<file path="config.mk">
export PLATFORM = ihp-sg13g2
export DESIGN_NAME = mseq_calc_ctrl
export DESIGN_NICKNAME = d
export VERILOG_FILES = /design/src/rtl/mseq_calc_ctrl.sv
export SDC_FILE = /design/constraint.sdc
export NUM_CORES = 1
export LEC_CHECK = 0
export BUFFER_PORTS_ARGS = -buffer_cell sg13g2_buf_4
export CAP_MARGIN = 25
export CORE_ASPECT_RATIO = 1.2
export CORE_MARGIN = 22
export CORE_UTILIZATION = 50
export DETAILED_ROUTE_END_ITERATION = 8
export PLACE_DENSITY = 0.92
export SLEW_MARGIN = 20
export SYNTH_ARGS = -nofsm -noshare
export SYNTH_HDL_FRONTEND = slang
export SYNTH_SLANG_ARGS = --single-unit
</file>
<file path="constraint.sdc">
create_clock -name clk -period 1.6 [get_ports clk]
set_input_delay 0 -clock clk [delete_from_list [all_inputs] [get_ports clk]]
set_output_delay 0 -clock clk [all_outputs]
set_load 0.01 [all_outputs]
</file>
<file path="src/rtl/mseq_calc_ctrl.sv">
// Frame sequencer for an M-sequence datapath: loads the seed, steps the datapath once per word,
// and hands each word downstream with a valid/ready stream. Optional zero-seed guard: MSEQ_ZERO_GUARD_EN.
module mseq_calc_ctrl #(
    parameter int DATA_WIDTH = 64,
    parameter int CNT_WIDTH  = 16
) (
    input  logic                  clk,
    input  logic                  rst_n,
    input  logic                  start,
    input  logic                  abort,
    input  logic [CNT_WIDTH-1:0]  frame_len,
    input  logic [DATA_WIDTH-1:0] seed,
    output logic                  load,
    output logic [DATA_WIDTH-1:0] load_data,
    output logic                  calcu_ctrl,
    input  logic [DATA_WIDTH-1:0] dp_data,
    output logic                  out_valid,
    output logic                  out_last,
    input  logic                  out_ready,
    output logic [DATA_WIDTH-1:0] out_data,
    output logic                  busy,
    output logic                  done,
    output logic                  err,
    output logic [CNT_WIDTH-1:0]  word_cnt
);

    typedef enum logic [2:0] {
        IDLE,
        LOAD,
        STEP,
        WAIT,
        HOLD,
        DONE
    } state_t;

    state_t               state_reg;
    logic [CNT_WIDTH-1:0] len_reg;

    // Every output is registered and set on the transition into the state that owns it,
    // so strobes line up exactly with the state they belong to.
    always_ff @(posedge clk or negedge rst_n) begin
        if (!rst_n) begin
            state_reg  <= IDLE;
            len_reg    <= '0;
            load       <= 1'b0;
            load_data  <= '0;
            calcu_ctrl <= 1'b0;
            out_valid  <= 1'b0;
            out_last   <= 1'b0;
            out_data   <= '0;
            busy       <= 1'b0;
            done       <= 1'b0;
            err        <= 1'b0;
            word_cnt   <= '0;
        end else begin
            load       <= 1'b0;
            calcu_ctrl <= 1'b0;
            done       <= 1'b0;
            err        <= 1'b0;
            if (state_reg != IDLE && abort) begin
                // word_cnt is left as-is so software can see how far the frame got
                state_reg <= IDLE;
                busy      <= 1'b0;
                out_valid <= 1'b0;
                out_last  <= 1'b0;
            end else begin
                case (state_reg)
                    IDLE: begin
                        if (start && !abort) begin
                            if (frame_len == '0) begin
                                err <= 1'b1;
                            end else begin
                                len_reg   <= frame_len;
                                word_cnt  <= '0;
                                state_reg <= LOAD;
                                busy      <= 1'b1;
                                load      <= 1'b1;
`ifdef MSEQ_ZERO_GUARD_EN
                                // an all-zero seed would lock the LFSR at zero forever
                                load_data <= (seed == '0) ? DATA_WIDTH'(1) : seed;
                                err       <= (seed == '0);
`else
                                load_data <= seed;
`endif
                            end
                        end
                    end
                    LOAD: begin
                        state_reg  <= STEP;
                        calcu_ctrl <= 1'b1;
                    end
                    STEP: begin
                        state_reg <= WAIT;
                    end
                    WAIT: begin
                        out_data  <= dp_data;
                        out_valid <= 1'b1;
                        out_last  <= (word_cnt == (len_reg - 1'b1));
                        state_reg <= HOLD;
                    end
                    HOLD: begin
                        if (out_ready) begin
                            out_valid <= 1'b0;
                            out_last  <= 1'b0;
                            word_cnt  <= word_cnt + 1'b1;
                            if (out_last) begin
                                state_reg <= DONE;
                                done      <= 1'b1;
                            end else begin
                                state_reg  <= STEP;
                                calcu_ctrl <= 1'b1;
                            end
                        end
                    end
                    DONE: begin
                        state_reg <= IDLE;
                        busy      <= 1'b0;
                    end
                    default: begin
                        state_reg <= IDLE;
                        busy      <= 1'b0;
                    end
                endcase
            end
        end
    end

endmodule

</file>
==> results of run 1 <==
-- final cells by class --
type | count | area [µm²]
sequential | 170 | 8330
timing repair buffer | 518 | 7440
multi-input combinational | 343 | 4530
fill | 703 | 3880
clock buffer | 49 | 1500
inverter | 11 | 59.9
clock inverter | 10 | 54.4
-- what timing repair did --
action / 4_1_cts / 5_1_grt
endpoints found under the hold margin: 161 / 0
endpoints found under the setup margin: 0 / 4
hold buffers: 149 / 0
gates resized for setup: 0 / 1
-- power breakdown --
part,switching [µW],internal (µW)
clock,1550,2990
sequential,761,7640
combinational,1560,2380
-- metrics by stage --
stage               utilization (%)  hold slack [ps]
floorplan                         -             95.6
global placement               69.5              147
detailed placement             69.5              156
CTS                            84.9              156
global route                   85.0              171
finish                         85.0              188
-- how the worst max path moves through the flow --
| stage | start | cells after the start | end | slack, ps |
|---|---|---|---|---|
| 2_1_floorplan | len_reg[4]$_DFFE_PN0P_ | 8 | out_last$_DFFE_PN0P_ | 230 |
| 3_3_place_gp | state_reg[0]$_DFFE_PN0P_ | 8 | len_reg[6]$_DFFE_PN0P_ | 220 |
| 3_5_place_dp | state_reg[0]$_DFFE_PN0P_ | 8 | len_reg[14]$_DFFE_PN0P_ | 110 |
| 4_1_cts | state_reg[0]$_DFFE_PN0P_ | 8 | len_reg[14]$_DFFE_PN0P_ | 60 |
| 5_1_grt | frame_len[8] | 10 | len_reg[8]$_DFFE_PN0P_ | 0.2 |
| 6_report | frame_len[11] | 10 | word_cnt[2]$_DFFE_PN0P_ | 70 |
-- metal layers --
metal / up-vias / wire (µm) / track usage [%]
Metal5: - / 0 / 0
Metal4: 0 / 2570 / 1.14
Metal3: 329 / 17300 / 18.0
Metal2: 3533 / 25800 / 40.1
Metal1: 3190 / - / -
-- worst reg2reg max path: cells and delay by family (launching register included) --
family | cells | stage delay [ps]
buffers and inverters | 3 | 590
flip-flops | 1 | 210
multiplexers | 1 | 260
AND/OR/NAND/NOR | 2 | 300
-- cell families (layout without fill, tap and decap cells) --
family                    count (synthesis)  after routing  share of synthesized area, %
AOI/OAI and AO/OA                        66             66                          4.76
buffers and inverters                    47            588                          2.96
DFF                                     170            170                          62.9
and+or+nand+nor                         122            122                          8.55
xor gates and xnor gates                 16             16                          1.75
muxes                                   139            139                          19.1
-- cell usage in the layout (no fill, tap or decap), types with 2 or more instances in the layout --
cell type	Yosys	layout
buf_4	2	299
dfrbpq_1	170	170
dlygate4sd3_1	0	149
mux2_1	138	138
buf_1	11	53
buf_8	1	42
o21ai_1	39	39
nand2_1	26	26
nor2_1	23	23
inv_1	11	21
a21oi_1	18	18
buf_16	0	16
nand3_1	15	15
and2_1	12	12
xnor2_1	11	11
nor4_1	10	10
buf_2	22	8
nor2b_1	6	6
nand4_1	5	5
nand2b_1	5	5
xor2_1	5	5
or4_1	5	5
a21o_1	4	4
nor3_1	4	3
and3_1	3	3
and4_1	3	3
a22oi_1	3	3
a221oi_1	2	2
nor4_2	2	2
==> metrics, run 1 <==
die width just under 200 µm; Remaining Overflow, GRT 0; R2R Path End out_data[52]$_DFFE_PN0P_; part of the Yosys area used for sequential elements 62.9%; Syn Area/Cell 23.6 µm²; top cells by area, synth dfrbpq_1 63%, mux2_1 19%, o21ai_1 2.7%, buf_2 1.5%, nand2_1 1.4%; delay-heaviest family, CP buffers and inverters; max_cap viols 0; most frequent cell after synthesis dfrbpq_1; share of cells above drive strength 1 about a third; DRC 0; Hold Vio Cnt, Final 0; post-synthesis cell count 560; CP Data Arrival Time roughly 1800 ps; row count 46; NumNets Final between 1000 and 1500; max-fanout violation count 1; via count 7052; Worst EP required 1830 ps; Yosys cell types 31; Slew @ Worst Pin approximately 340 ps; CTS tree built; router iterations before antenna repair 5; initial cell density of the core between 50% and 60%; global-route usage over all layers 14.1%; largest net degree at the start of global routing 17; num ports 300; YS warnings 1; Design Power approximately 17000 µW; Hold Crit Depth 4; Die H about 220 µm; Largest stage delay, worst path around 370 ps; PnR worst setup slack 74.1 ps; initial antenna violation count 0; fin crit period between 1500 and 2000 ps; RSZ-0062 raised after global routing false; Slowest-stage cell, CP dlygate4sd3_1; critical path class in -> reg; Inst Count DP 893; CTS max path bufs 3; synth cell count leaders 170 x dfrbpq_1, 138 x mux2_1, 39 x o21ai_1; max_slew headroom about 86%; Yosys reg bits 170; worst hold path class in -> reg; final WL about 46 mm; Post-Layout Cell Count ~1100; diode count 0; Leak Pwr ~0.53 µW; R2R cell count 6; failing checks fanout limit; area post-placement about 18000 µm²; Worst Setup Start Kind input port; DR vias/cell approximately 6.4; Crit Path Max Fanout 6; reg-to-reg startpoint state_reg[2]$_DFFE_PN0P_; Setup crit end kind flop; maximum VDD drop between 5000 and 6000 µV; CTS Sinks 170; Max Fclk 0.655 GHz; Final period util between 90% and 100%; worst clock skew 10.0 ps; TritonCTS buffer count 49; Final Max Slew Viols 0; count of input and output buffers approximately 300; status complete, but fails checks; Core ar. around 26000 µm²; r2r setup slk about 100 ps; routed wire length per instance 41.5 µm; first-pass GRT wire length approximately 64 mm; htree depth 5; Place WS between 100 and 150 ps; CTS root buf buf_8; CP Cell Sequence dlygate4sd3_1, buf_4, nor4_1, nand4_1, buf_1, a22oi_1, nand2b_1, buf_1, o21ai_1, o21ai_1; Largest regs load_data: 64 flops, out_data: 64 flops; worst-skew pair later-pin latency 370 ps; antenna-violating nets left 0; First DRT Iteration DRCs 570; Buf/Inv on CP 4; Top FF cell, synth dfrbpq_1; vias in the first global route 7027; Die ar. around 43000 µm²; Syn Nets slightly above 700; synthesized area about 13000 µm²; hpwl dp roughly 27 mm; cell taking the most area after synthesis dfrbpq_1; Hold Crit Endpoint len_reg[6]$_DFFE_PN0P_; Worst Hold Launch frame_len[6]; PwrDens a little under 800 nW/µm²; Well Taps 0; Clock transition at path regs 30 ps; fin area approximately 22000 µm²; Sum Neg Setup Slack 0 ps; # setup viols final 0; area growth from synthesis to layout 65.5%; Synth top area share 62.9%; post-CTS setup buffers 0; GPL Wtd Cong between 0.6 and 0.7
No activity file was read; power rests on OpenSTA's default activity.
==> inputs of run 2 (changes only) <==
--- a/config.mk
+++ b/config.mk
@@ -9,9 +9,9 @@
 export CAP_MARGIN = 25
 export CORE_ASPECT_RATIO = 1.2
 export CORE_MARGIN = 22
-export CORE_UTILIZATION = 50
+export CORE_UTILIZATION = 30
 export DETAILED_ROUTE_END_ITERATION = 8
-export PLACE_DENSITY = 0.92
+export PLACE_DENSITY = 0.63
 export SLEW_MARGIN = 20
 export SYNTH_ARGS = -nofsm -noshare
 export SYNTH_HDL_FRONTEND = slang
==> run 2 against run 1 <==
The flow still finishes with violations (fanout limit). Die area increased by 51%. Combinational power decreased by 5.1%. Hold slack got worse by 0.86 ps. Register-to-register slack improved by 30 ps. Clock-buffer cell count unchanged. Critical endpoint is now len_reg[8]$_DFFE_PN0P_.
==> metrics, run 2 (synthesized netlist as in run 1, its figures left out) <==
Metal3 Use GR ~13%; Die ar. roughly 65000 µm²; antenna-violating nets left 0; max-fanout violation count 1; fin util roughly half; gr busiest metal Metal2; # setup viols final 0; Die H 274 µm; Max Fclk between 0.6 and 0.7 GHz; Clock transition at path regs approximately 30 ps; failing checks fanout limit; Final period util about 92%; largest net degree at the start of global routing 17; row count 60; via count 6202; Slew @ Worst Pin around 360 ps; Inst Count DP between 900 and 1000; initial cell density of the core 30.5%; Remaining Overflow, GRT 0; DRC 0; Hold Vio Cnt, Final 0; area growth from synthesis to layout 66.3%; num ports 300; final WL about 38 mm; maximum VDD drop between 9000 and 10000 µV; initial antenna violation count 0; PwrDens 743 nW/µm²; diode count 0; TritonCTS buffer count 49; CTS root buf buf_8; CP Data Arrival Time 1700 ps; Sum Neg Setup Slack 0 ps; Leak Pwr roughly 1.6 µW; First DRT Iteration DRCs between 200 and 250; router iterations before antenna repair 4; max_cap viols 0; hpwl dp 27.9 mm; DR vias/cell 5.59; htree depth 5; die width roughly 240 µm; GRT Metal2 Usage a little under a fifth; critical path class reg -> reg; worst-skew pair later-pin latency approximately 370 ps; Setup crit end kind flop; post-CTS setup buffers 0; max_slew headroom 85.8%; Metal4 Usage GRT less than 1%; NumNets Final 1250; vias in the first global route between 6000 and 7000; CTS Sinks 170; first-pass GRT wire length between 50 and 60 mm; Crit Path Max Fanout 8; CTS tree built; status complete, but fails checks; worst clock skew a little under 5 ps; CTS max path bufs 3; RSZ-0062 raised after global routing false; fin crit period 1470 ps; routed wire length per instance about 34 µm; Worst EP required approximately 1800 ps; most common cell after layout, fill and taps aside buf_4; count of input and output buffers approximately 300; GPL Wtd Cong roughly 0.6; worst hold slack ~190 ps; share of cells above drive strength 1 between 30% and 40%; Well Taps 0; Largest regs load_data: 64 flops, out_data: 64 flops; Final Max Slew Viols 0; Worst Setup Start Kind flop; Core ar. about 43000 µm²; Post-Layout Cell Count ~1100; commonest non-fill, non-tap cells in the layout 302 x buf_4, 170 x dfrbpq_1, 149 x dlygate4sd3_1, 138 x mux2_1, 54 x buf_1; global-route usage over all layers 7.62%; worst hold path class in -> reg
==> run 2: layout make-up <==
type | count | area, µm²
clock buffers | 49 | 1500
clock inverters | 10 | 54.4
fillers | 2233 | 21400
inverters | 11 | 59.9
multi-input cells | 343 | 4520
flip-flops and latches | 170 | 8330
repair buffers | 526 | 7540
==> run 2: repair_timing <==
item,4_1_cts,5_1_grt
endpoints found under the setup margin,0,34
resized for setup,0,1
hold buffers,149,0
endpoints found under the hold margin,164,0
==> run 2: metrics by stage <==
step / cell area, µm² / setup slack [ps] / power [µW]
floorplan: 13200 / 225 / 9410
global placement: 18000 / 47.1 / 11700
detailed placement: 18000 / 53.5 / 11700
CTS: 22000 / 46.4 / 16400
global route: 22000 / 1.44 / 17000
finish: 22000 / 135 / 16300
==> run 2: power breakdown <==
group / switching [µW] / total [µW] / internal [µW]
clock: 1410 / 4400 / 2980
sequential: 580 / 8220 / 7640
combinational: 1350 / 3740 / 2390
==> run 2: path summary, 6_finish.rpt <==
| kind | start | end | slack, ps | cells past startpoint |
|---|---|---|---|---|
| setup / recovery | state_reg[1]$_DFFE_PN0P_ | len_reg[8]$_DFFE_PN0P_ | 130 | 8 |
| hold / removal | frame_len[1] | len_reg[1]$_DFFE_PN0P_ | 190 | 4 |
| setup reg to reg | state_reg[1]$_DFFE_PN0P_ | len_reg[8]$_DFFE_PN0P_ | 130 | 8 |
| hold reg to reg | out_valid$_DFFE_PN0P_ | out_valid$_DFFE_PN0P_ | 310 | 1 |
| max in group asynchronous | rst_n | out_data[46]$_DFFE_PN0P_ | 770 | 5 |
| min in group asynchronous | rst_n | out_data[21]$_DFFE_PN0P_ | 390 | 3 |
==> run 2: critical path: stages (launching register included) <==
cell and delay [ps]:
dfrbpq_1 240, nor3_1 270, nand2_1 170, nand2b_1 170
buf_8 120, inv_1 90, buf_2 150, nand2_1 70
o21ai_1 50
==> run 2: routing by layer <==
metal	part of all wire (%)	wire length [µm]
Metal2	52	19400
Metal3	47	17800
Metal4	1.0	394
Metal5	0	0
